**src/rtl/nsa_pkg.sv**
```systemverilog
// Shared definitions for the nibble-serial adder sequencer: FSM state encoding
// and the width of the nibble index register.
package nsa_pkg;

    typedef enum logic [1:0] {
        ST_IDLE = 2'd0,
        ST_ADD  = 2'd1,
        ST_DONE = 2'd2
    } state_t;

    // Index width bounds the operand size to 2**NIB_W nibbles.
    localparam int NIB_W = 8;

endpackage

```
**src/rtl/four_bit_add_dp.sv**
```systemverilog
// Combinational 4-bit ripple adder datapath, reused every ADD step.
// With SIGNED_OVF_EN defined it also exports c3, the carry into bit 3.
module four_bit_add_dp (
    input  logic [3:0] a,
    input  logic [3:0] b,
    input  logic       c0,
    output logic [3:0] s,
    output logic       c4
`ifdef SIGNED_OVF_EN
    ,
    output logic       c3
`endif
);

    logic [4:0] w_full;

    assign w_full = {1'b0, a} + {1'b0, b} + {4'b0000, c0};
    assign s      = w_full[3:0];
    assign c4     = w_full[4];

`ifdef SIGNED_OVF_EN
    // Carry into the MSB comes from the low three bits alone.
    logic [3:0] w_low;

    assign w_low = {1'b0, a[2:0]} + {1'b0, b[2:0]} + {3'b000, c0};
    assign c3    = w_low[3];
`endif

endmodule

```
**src/rtl/nibble_serial_add_ctrl.sv**
```systemverilog
// Adds two WIDTH-bit operands one nibble per clock through a single shared
// 4-bit adder. Optional two's-complement overflow output via SIGNED_OVF_EN.
module nibble_serial_add_ctrl
    import nsa_pkg::*;
#(
    parameter int WIDTH = 16
) (
    input  logic             clk,
    input  logic             rst,
    input  logic             start,
    input  logic [WIDTH-1:0] a,
    input  logic [WIDTH-1:0] b,
    input  logic             cin,
    output logic             busy,
    output logic             done,
    output logic [WIDTH-1:0] sum,
    output logic             cout
`ifdef SIGNED_OVF_EN
    ,
    output logic             ovf
`endif
);

    localparam int NIB = WIDTH / 4;

    if ((WIDTH % 4) != 0 || WIDTH < 4) begin : g_badWidth
        $error("nibble_serial_add_ctrl: WIDTH must be a multiple of 4 and at least 4");
    end
    if (NIB > (2 ** NIB_W)) begin : g_badIndex
        $error("nibble_serial_add_ctrl: WIDTH exceeds the nibble index range");
    end

    state_t             r_state;
    state_t             r_stateNext;
    logic [NIB_W-1:0]   r_idx;
    logic               r_carry;
    logic [WIDTH-1:0]   r_a;
    logic [WIDTH-1:0]   r_b;
    logic [WIDTH-1:0]   r_sum;
    logic               r_cout;
    logic [3:0]         w_aNib;
    logic [3:0]         w_bNib;
    logic [3:0]         w_s;
    logic               w_c4;
    logic               w_lastStep;

    assign w_lastStep = (r_idx == NIB_W'(NIB - 1));

    // Select the active nibble of each captured operand.
    always_comb begin
        w_aNib = 4'h0;
        w_bNib = 4'h0;
        for (int n = 0; n < NIB; n++) begin
            if (r_idx == NIB_W'(n)) begin
                w_aNib = r_a[4*n +: 4];
                w_bNib = r_b[4*n +: 4];
            end
        end
    end

`ifdef SIGNED_OVF_EN
    logic w_c3;
    logic r_ovf;

    four_bit_add_dp u_adder (
        .a  (w_aNib),
        .b  (w_bNib),
        .c0 (r_carry),
        .s  (w_s),
        .c4 (w_c4),
        .c3 (w_c3)
    );

    always_ff @(posedge clk) begin
        if (rst) begin
            r_ovf <= 1'b0;
        end else if (r_state == ST_ADD && w_lastStep) begin
            r_ovf <= w_c3 ^ w_c4;
        end
    end

    assign ovf = r_ovf;
`else
    four_bit_add_dp u_adder (
        .a  (w_aNib),
        .b  (w_bNib),
        .c0 (r_carry),
        .s  (w_s),
        .c4 (w_c4)
    );
`endif

    always_ff @(posedge clk) begin
        if (rst) begin
            r_state <= ST_IDLE;
        end else begin
            r_state <= r_stateNext;
        end
    end

    always_comb begin
        r_stateNext = r_state;
        busy        = 1'b0;
        done        = 1'b0;
        case (r_state)
            ST_IDLE: begin
                if (start) begin
                    r_stateNext = ST_ADD;
                end
            end
            ST_ADD: begin
                busy = 1'b1;
                if (w_lastStep) begin
                    r_stateNext = ST_DONE;
                end
            end
            ST_DONE: begin
                done        = 1'b1;
                r_stateNext = ST_IDLE;
            end
            default: begin
                r_stateNext = ST_IDLE;
            end
        endcase
    end

    // Operand capture on an accepted start, then one result nibble per ADD cycle.
    always_ff @(posedge clk) begin
        if (rst) begin
            r_a     <= '0;
            r_b     <= '0;
            r_carry <= 1'b0;
            r_idx   <= '0;
            r_sum   <= '0;
            r_cout  <= 1'b0;
        end else begin
            case (r_state)
                ST_IDLE: begin
                    if (start) begin
                        r_a     <= a;
                        r_b     <= b;
                        r_carry <= cin;
                        r_idx   <= '0;
                    end
                end
                ST_ADD: begin
                    for (int n = 0; n < NIB; n++) begin
                        if (r_idx == NIB_W'(n)) begin
                            r_sum[4*n +: 4] <= w_s;
                        end
                    end
                    r_carry <= w_c4;
                    if (w_lastStep) begin
                        r_cout <= w_c4;
                    end else begin
                        r_idx <= r_idx + NIB_W'(1);
                    end
                end
                default: begin
                end
            endcase
        end
    end

    assign sum  = r_sum;
    assign cout = r_cout;

endmodule
```
**config.mk**
```make
export PLATFORM = ihp-sg13g2
export DESIGN_NAME = nibble_serial_add_ctrl
export DESIGN_NICKNAME = d
export VERILOG_FILES = /design/src/rtl/nsa_pkg.sv /design/src/rtl/four_bit_add_dp.sv /design/src/rtl/nibble_serial_add_ctrl.sv
export SDC_FILE = /design/constraint.sdc
export NUM_CORES = 1
export LEC_CHECK = 0
export ABC_CLOCK_PERIOD_IN_PS = 1200
export BUFFER_PORTS_ARGS = -buffer_cell sg13g2_buf_2
export CAP_MARGIN = 20
export CORE_UTILIZATION = 37
export CTS_CLUSTER_SIZE = 6
export DETAILED_ROUTE_END_ITERATION = 10
export PLACE_DENSITY_LB_ADDON = 0.12
export SLEW_MARGIN = 20
export SYNTH_ARGS = -nofsm -noshare
export SYNTH_HDL_FRONTEND = slang
export SYNTH_SLANG_ARGS = --single-unit
```
**constraint.sdc**
```tcl
create_clock -name clk -period 1.2 [get_ports clk]
set_input_delay 0 -clock clk [delete_from_list [all_inputs] [get_ports clk]]
set_output_delay 0 -clock clk [all_outputs]
set_load 0.01 [all_outputs]
```
==> run metrics, run 1 <==
pin count of the biggest net entering global routing 17; vias per cell 4.90; GRT Total Usage 6.67%; Crit. Startpoint r_idx[0]; first-pass GRT wire length 19400 um; final WL 12000 um; Syn Area/Cell 16.5 um^2; setup violators final 19; share of layout cells above drive strength 1 20.0%; Worst Reg-to-Reg Cells 7; final worst-path cycle share 112%; count of cell types in the netlist 28; initial antenna violation count 0; Pwr Total 5.13 mW; DP Wirelength 9020 um; DR DRC count 0; PwrDens 606 mW/mm^2; crit path capture type flop; crit path max fanout 6; cell mode on critical path o21ai_1; fillcell total 859; hold slack 0.211 ns; max-fanout violation count 1; DR WL/cell 19.9 um; vias 2944; cell family with most CP delay compound AO/OA/AOI/OAI gates; crit path DAT 1.56 ns; CTS max path bufs 2; Worst-Margin Slew 0.227 ns; final hold violations 0; Crit Path Class reg -> reg; cell area after synthesis 0.00572 mm^2; Worst Setup EP sum[6]; synth top area cells dfrbpq_1 (51%), nand2_1 (10%), a21oi_1 (7.0%); clock root buffer buf_4; Setup Skew 0.00701 ns; placed cell areas 0.00720 mm^2; Initial DRT Pass Iterations 4; area grow syn2layout 47.8%; failing checks fanout limit, setup timing; Starting Density 38.2%; # rows 32; Core Box Area 0.0150 mm^2; dpl cells 528; crit path cell chain mux4_1, o21ai_1, a221oi_1, xnor2_1, buf_2, o21ai_1, nor2_1; Period minus WS final 1.34 ns; Setup WS pre-CTS -0.176 ns; fin cells 601; Metal4 routed WL 263 um; die height 159 um; Clock transition at path regs 0.04 ns; IO Pins 55; Num Clock Sinks 60; Peak Freq 746 MHz; initial drt markers 167; critical path depth 7; WL Metal2 6790 um; worst flop-to-flop path startpoint r_idx[0]; htree depth 4; MaxCap Viol Count 0; IO buf count 54; leading area contributor after synthesis dfrbpq_1; share of the synthesized area in the top cell type 51.4%; max-slew violation count 0; routed wl Metal3 4890 um; CP peak stage delay 0.29 ns; status finished with violations; n_taps 0; register area 0.00294 mm^2; Syn Inst Count 347; Non-Filler Cell Area, Final 0.00846 mm^2; Yosys Warn Count 1; Antenna Cells 0; Main synth FF type dfrbpq_1; Worst Path Required 1.42 ns; RSZ-0062 raised after global routing yes; post-route ant nets 0; Slew HR 90.9%; Slowest cell on crit path mux4_1; number of synthesized register bits 60; die area 0.0254 mm^2; CTS tree done; CP startpoint kind flop; worst skew pair latency 0.34 ns; FF-to-FF End sum[6]; Setup WS post-layout -0.141 ns; vias in the first global route 3158; Placer Congestion 0.492; HP Class in -> reg; total leakage power 452 nW; r2r setup slk -0.14 ns; die width 159 um; Layout Nets 624; Seq/Total Area, Yosys 51.4%; setup TNS -1.92 ns; Worst Path Buf+Inv 1; Core Util, Final 56.5%; multi-input combinational cell area 0.00253 mm^2; Num CTS Buffers 17; Peak VDD IR 11700 uV; GRT overflow 0
## worst min-delay path by stage
stage               start     end  slack, ns  cells after the start
detailed placement   a[5]  r_a[5]       0.17                      3
floorplan            a[0]  r_a[0]       0.11                      2
CTS                  a[5]  r_a[5]       0.20                      4
finish               b[6]  r_b[6]       0.21                      4
global placement     b[1]  r_b[1]       0.17                      3
global route         a[5]  r_a[5]       0.19                      4
## logic make-up after synthesis
logic type / share of synthesized area, %
buffers and inverters: 5.52
XOR/XNOR: 2.54
AND/OR/NAND/NOR: 23.3
AO/OA/AOI/OAI: 11.5
multiplexers: 5.64
flip-flops: 51.4
other: 0.127
## repair_timing
item	CTS	global route
pin swaps	9	20
hold buffers	35	0
setup buffers	1	6
endpoints found under the setup margin	27	27
hold endpoints to repair	43	0
gates resized for setup	7	23
## tightest hold or removal path: stages
cell and delay [ns]:
dlygate4sd3_1 0.36, buf_2 0.07, nand2_1 0.03, a21oi_1 0.05
## sequential cells by signal (all words and copies together), names as in the netlist
signal / cells
r_carry: 1
r_b: 16
sum: 16
r_state: 2
r_idx: 8
cout: 1
r_a: 16
## cells in the mapped netlist, drive strengths merged (3+ instances only)
cell type and n:
nand3b 3, mux4 8, a22oi 8, nand2b 6
nor3 8, nor4 3, nor2b 6, and2 7
o21ai 13, nand2 80, xnor2 8, inv 11
nor2 29, buf 23, nand3 9, dfrbpq 60
a21oi 44, nand4 9
## placed cells by master (no fill, tap or decap), drive strengths merged, types with 8 or more instances in the layout
master,instances
o21ai,13
nand2,80
nand4,9
mux4,8
nand3,9
buf,179
a22oi,8
dlygate4sd3,35
tiehi,60
dfrbpq,60
inv,15
nor3,8
a21oi,44
nor2,29
xnor2,8
## area by class of cell
cell class	instances	area share [%]
clock buffers	28	5.58
flip-flops and latches	60	34.8
repair buffers	186	23.6
clock inverters	4	0.257
tie cells	60	5.15
multi-input cells	252	29.9
inverters	11	0.708
## layer usage
layer   share of wire (%)  track usage, %  vias up
Metal5               0.12               0        -
Metal4                2.2               0        2
Metal3                 41            10.2       30
Metal2                 57            17.4     1233
Metal1                  -               -     1679
## power by group
group	internal [mW]	switching [mW]
logic	0.294	0.243
registers	2.80	0.0305
clock network	1.12	0.641
total	4.21	0.915
Power figures use the tool's default switching activity.
==> inputs of run 2 (changes only) <==
--- a/config.mk
+++ b/config.mk
@@ -12,6 +12,7 @@
 export CTS_CLUSTER_SIZE = 6
 export DETAILED_ROUTE_END_ITERATION = 10
 export PLACE_DENSITY_LB_ADDON = 0.12
+export SKIP_LAST_GASP = 1
 export SLEW_MARGIN = 20
 export SYNTH_ARGS = -nofsm -noshare
 export SYNTH_HDL_FRONTEND = slang
==> run metrics, run 2 (synthesis gave the netlist of run 1 again) <==
hold_sp a[5]; MaxCap Viol Count 0 (unchanged); Hold Crit Endpoint r_a[5]; die area 0.0254 mm^2 (unchanged); fillcell total 862 (+0.35%); first-pass GRT wire length 19400 um (unchanged); final worst-path cycle share 111% (-0.64 points); share of layout cells above drive strength 1 18.2% (-1.8 points); HP Class in -> reg; worst skew pair latency 0.33 ns (about the same); Num CTS Buffers 17 (unchanged); Core Util, Final 55.7% (-0.75 points); pin count of the biggest net entering global routing 17 (unchanged); failing checks fanout limit, setup timing; Peak VDD IR 12200 uV (+4.1%); fin cells 599 (-0.33%); vias per cell 4.90 (about the same); Setup Skew 0.00516 ns (-0.00185 ns); CTS max path bufs 2 (unchanged); crit path capture type flop; final hold violations 0 (unchanged); status finished with violations; setup violators final 21 (+2); die width 159 um (unchanged); IO buf count 54 (unchanged); Worst-Margin Slew 0.224 ns (-0.00302 ns); dpl cells 528 (unchanged); Int Power 4.20 mW (-0.36%); Clock transition at path regs 0.04 ns (about the same); GRT overflow 0 (unchanged); hold slack 0.211 ns (-0.000101 ns); commonest non-fill, non-tap cells in the layout nand2_1 (79), buf_1 (78), buf_2 (68), tiehi (60), dfrbpq_1 (58); clock share of power 34.4% (about the same); Slew HR 91.1% (+0.12 points); Worst Path Required 1.41 ns (about the same); max-fanout violation count 1 (unchanged); IO Pins 55 (unchanged); Crit Path Class reg -> reg; CP startpoint kind flop; crit path DAT 1.55 ns (about the same); GRT Total Usage 6.67% (unchanged); Worst Hold Depth 4 (unchanged); crit path cell chain mux4_1, o21ai_1, a22oi_1, nand2b_2, buf_4, nand3b_1, nand3_1; Core Box Area 0.0150 mm^2 (unchanged); DP Wirelength 9020 um (unchanged); n_taps 0 (unchanged); switching share of total power 17.7% (-0.12 points); DR WL/cell 19.8 um (-0.35%); sequential fraction of design power 55.5% (+0.2 points); vias in the first global route 3158 (unchanged); final WL 11900 um (-0.69%); Initial DRT Pass Iterations 4 (unchanged); most common cell after layout, fill and taps aside nand2_1; clock root buffer buf_4; area grow syn2layout 45.9%; initial antenna violation count 0 (unchanged); initial drt markers 153 (-8.4%); Layout Nets 622 (-0.32%); CTS tree done; RSZ-0062 raised after global routing yes; Sw Pwr 0.904 mW (-1.2%); r2r setup slk -0.13 ns (about the same); Num Clock Sinks 60 (unchanged); post-route ant nets 0 (unchanged); total leakage power 458 nW (+1.2%); DR DRC count 0 (unchanged); Starting Density 38.2% (unchanged); # rows 32 (unchanged); Peak Freq 750 MHz (+0.57%); FF-to-FF End sum[11]; Setup WS post-layout -0.133 ns (+0.00766 ns); worst flop-to-flop path startpoint r_idx[0]; vias 2934 (-0.34%); max-slew violation count 0 (unchanged); Worst Reg-to-Reg Cells 7 (unchanged); Comb pwr share 10.1% (-0.4 points); PwrDens 611 mW/mm^2 (+0.84%); Slowest cell on crit path mux4_1; Antenna Cells 0 (unchanged); CP peak stage delay 0.29 ns (about the same); htree depth 4 (unchanged); crit path max fanout 6 (unchanged); die height 159 um (unchanged); Placer Congestion 0.492 (unchanged); Period minus WS final 1.33 ns (-0.00766 ns)
-- run 2: timing repair --
| item | in CTS | in global routing |
|---|---|---|
| endpoints found under the hold margin | 43 | 0 |
| gates resized for setup | 7 | 9 |
| pin swaps | 8 | 10 |
| setup endpoints to repair | 27 | 27 |
| hold buffers | 35 | 0 |
| setup buffers | 1 | 3 |
-- run 2: how the worst max path moves through the flow --
| stage | from | endpoint | depth (start not counted) | slack [ns] |
|---|---|---|---|---|
| after floorplan | r_idx[0] | sum[6] | 7 | -0.06 |
| after global placement | r_idx[0] | sum[11] | 8 | -0.16 |
| after detailed placement | r_idx[0] | sum[11] | 8 | -0.18 |
| after CTS | r_idx[0] | sum[6] | 7 | -0.17 |
| after global routing | r_idx[0] | sum[11] | 7 | -0.24 |
| final | r_idx[0] | sum[11] | 7 | -0.13 |
-- run 2: routing by layer --
metal	vias up	routed length, um	global-route usage [%]	share of wire, %
Metal1	1672	-	-	-
Metal2	1232	6810	17.4	57
Metal3	30	4890	10.2	41
Metal4	0	179	0	1.5
Metal5	-	0	0	0
-- run 2: cell type report --
cell class / count / area (um^2) / area share (%)
clock buffer: 28 / 472 / 5.65
clock inverter: 4 / 21.8 / 0.261
inverter: 11 / 59.9 / 0.717
multi-input combinational: 252 / 2490 / 29.9
sequential: 60 / 2940 / 35.3
tie: 60 / 435 / 5.22
timing repair buffer: 184 / 1920 / 23.0
-- run 2: worst max-delay path: cells and delay by family, from the launching register on --
| family | cells | cell delay, ns |
|---|---|---|
| AOI/OAI and AO/OA | 2 | 0.25 |
| buffers and inverters | 1 | 0.10 |
| DFF | 1 | 0.26 |
| muxes | 1 | 0.29 |
| and+or+nand+nor | 3 | 0.32 |
-- run 2: stage by stage --
| stage | cell area (um^2) | TNS [ns] | setup WS (ns) | total power [mW] |
|---|---|---|---|---|
| final | 8350 | -1.94 | -0.133 | 5.10 |
| after global routing | 8350 | -4.48 | -0.238 | 5.31 |
| after CTS | 8300 | -2.49 | -0.169 | 5.14 |
| after detailed placement | 7200 | -3.30 | -0.176 | 3.30 |
| after global placement | 7200 | -2.70 | -0.160 | 3.29 |
| after floorplan | 6160 | -0.282 | -0.0608 | 3.10 |
-- run 2: power groups by stage --
stage                     Combinational, mW  Sequential, mW  Clock, mW
after floorplan                       0.252            2.85          0
after global placement                0.432            2.86          0
after detailed placement              0.437            2.86          0
after CTS                             0.510            2.83       1.80
after global routing                  0.569            2.84       1.90
final                                 0.515            2.83       1.75
==> inputs of run 3 (changes only) <==
--- a/config.mk
+++ b/config.mk
@@ -17,3 +17,4 @@
 export SYNTH_ARGS = -nofsm -noshare
 export SYNTH_HDL_FRONTEND = slang
 export SYNTH_SLANG_ARGS = --single-unit
+export TNS_END_PERCENT = 50
==> run metrics, run 3 (synthesis gave the netlist of run 1 again) <==
CTS max path bufs 2 (unchanged); IO buf count 54 (unchanged); CP peak stage delay 0.24 ns (-0.05 ns); setup TNS -2.59 ns (-0.643 ns); Layout Nets 630 (+1.3%); routed wl Metal3 4690 um (-3.9%); die area 0.0254 mm^2 (unchanged); clock share of power 34.1% (-0.3 points); first-pass GRT wire length 19000 um (-2.1%); total leakage power 459 nW (+0.35%); Period minus WS final 1.38 ns (+0.0467 ns); Num Clock Sinks 60 (unchanged); Worst Reg-to-Reg Cells 9 (+2); post-route ant nets 0 (unchanged); vias per cell 4.96 (+1.3%); htree depth 4 (unchanged); cell family with most CP delay buffers and inverters; crit path capture type flop; Setup Skew 0.00378 ns (-0.00138 ns); CTS tree done; crit path cell chain mux4_1, buf_2, a22oi_1, a221oi_1, xnor2_1, buf_2, buf_1, nor2_2, nor2_2; Setup WS post-layout -0.180 ns (-0.0467 ns); Int Power 4.20 mW (about the same); GRT overflow 0 (unchanged); failing checks fanout limit, setup timing; CP startpoint kind flop; Core Box Area 0.0150 mm^2 (unchanged); Peak VDD IR 28400 uV (+130%); IO Pins 55 (unchanged); Crit Path Class reg -> reg; Placer Congestion 0.485 (-1.4%); area grow syn2layout 46.0% (about the same); switching share of total power 17.5% (-0.26 points); Hold Crit Endpoint r_b[11]; crit path DAT 1.59 ns (+0.04 ns); setup violators final 25 (+19%); Pwr Total 5.08 mW (-0.40%); DR WL/cell 19.2 um (-3.2%); FF-to-FF End sum[2]; die height 159 um (unchanged); MaxCap Viol Count 0 (unchanged); pin count of the biggest net entering global routing 17 (unchanged); die width 159 um (unchanged); Num CTS Buffers 17 (unchanged); share of layout cells above drive strength 1 18.0% (-0.24 points); Setup WS pre-CTS -0.204 ns (-0.0283 ns); initial drt markers 139 (-9.2%); HP Class in -> reg; Starting Density 38.2% (unchanged); final worst-path cycle share 115% (+3.9 points); worst flop-to-flop path startpoint r_idx[0]; hold slack 0.210 ns (-0.000302 ns); Sw Pwr 0.887 mW (-1.9%); Slew HR 89.6% (-1.4 points); # rows 32 (unchanged); r2r setup slk -0.18 ns (-0.05 ns); worst skew pair latency 0.33 ns (about the same); Metal4 routed WL 166 um (-7.3%); status finished with violations; n_taps 0 (unchanged); DR DRC count 0 (unchanged); Comb pwr share 10.1% (about the same); RSZ-0062 raised after global routing yes; fillcell total 856 (-0.70%); initial antenna violation count 0 (unchanged); vias 3011 (+2.6%); PwrDens 608 mW/mm^2 (-0.48%); Worst-Margin Slew 0.260 ns (+0.0358 ns); max-fanout violation count 1 (unchanged); Peak Freq 725 MHz (-3.4%); vias in the first global route 3175 (+0.54%); Worst Path Required 1.41 ns (about the same); max-slew violation count 0 (unchanged); crit path max fanout 6 (unchanged); final hold violations 0 (unchanged); final WL 11600 um (-1.9%); sequential fraction of design power 55.8% (+0.3 points); WL Metal2 6760 um (-0.72%); commonest non-fill, non-tap cells in the layout buf_1 (85), nand2_1 (80), buf_2 (75), tiehi (60), dfrbpq_1 (59); Initial DRT Pass Iterations 4 (unchanged); DP Wirelength 8950 um (-0.80%); Slowest cell on crit path mux4_1; most common cell after layout, fill and taps aside buf_1; GRT Total Usage 6.47% (-0.21 points); Clock transition at path regs 0.03 ns (about the same); Antenna Cells 0 (unchanged); Worst Hold Depth 4 (unchanged); hold_sp b[11]; Worst Path Buf+Inv 3 (+2); clock root buffer buf_4
## run 3: cell count changes in the layout (fill, tap and decap cells not counted), moves of 2 or more
| cell | previous run | this run |
|---|---|---|
| nor2_2 | 2 | 5 |
| nor2_1 | 27 | 24 |
| buf_4 | 10 | 6 |
| buf_8 | 21 | 19 |
| buf_2 | 68 | 75 |
| buf_1 | 78 | 85 |
## run 3: power by group through the flow
stage          clock [mW]  sequential, mW  combinational, mW
2_1_floorplan           0            2.85              0.252
3_3_place_gp            0            2.86              0.420
3_5_place_dp            0            2.86              0.425
4_1_cts              1.78            2.84              0.498
5_1_grt              1.86            2.84              0.568
6_report             1.74            2.84              0.512
## run 3: how the worst max path moves through the flow
stage                   from      end  slack (ns)  cells past startpoint
global route        r_idx[0]  sum[14]       -0.28                      7
CTS                 r_idx[0]  sum[13]       -0.14                      7
global placement    r_idx[0]  sum[13]       -0.13                      6
detailed placement  r_idx[0]  sum[13]       -0.20                      6
floorplan           r_idx[0]  sum[14]       -0.06                      7
finish              r_idx[0]   sum[2]       -0.18                      9
## run 3: area by class of cell
| cell class | count | area (um^2) | area share, % |
|---|---|---|---|
| Multi-Input combinational cell | 252 | 2490 | 29.8 |
| Sequential cell | 60 | 2940 | 35.2 |
| Tie cell | 60 | 435 | 5.21 |
| Inverter | 11 | 59.9 | 0.717 |
| Timing Repair Buffer | 192 | 1930 | 23.1 |
| Clock inverter | 4 | 21.8 | 0.261 |
| Clock buffer | 28 | 472 | 5.65 |
## run 3: worst register-to-register path, stage by stage, from the launching register on
cell	delay, ns
dfrbpq_2	0.23
mux4_1	0.24
buf_2	0.09
a22oi_1	0.07
a221oi_1	0.20
xnor2_1	0.14
buf_2	0.13
buf_1	0.09
nor2_2	0.04
nor2_2	0.05
## run 3: layer usage
layer | up-vias | part of all wire (%) | global-route usage, %
Metal5 | - | 0.21 | 0
Metal4 | 2 | 1.4 | 0
Metal3 | 32 | 40 | 9.38
Metal2 | 1281 | 58 | 17.5
Metal1 | 1696 | - | -
## run 3: what timing repair did
item,4_1_cts,5_1_grt
setup buffers,1,6
gates resized for setup,0,11
pin swaps,7,7
hold buffers,35,0
endpoints found under the hold margin,38,0
endpoints found under the setup margin,26,36
## run 3: metrics by stage
| step | util, % | instance area (um^2) | std cells |
|---|---|---|---|
| floorplan | - | 6150 | 406 |
| global placement | 48.0 | 7190 | 532 |
| detailed placement | 48.1 | 7200 | 533 |
| CTS | 55.2 | 8270 | 601 |
| global route | 55.8 | 8360 | 607 |
| finish | 55.8 | 8360 | 607 |
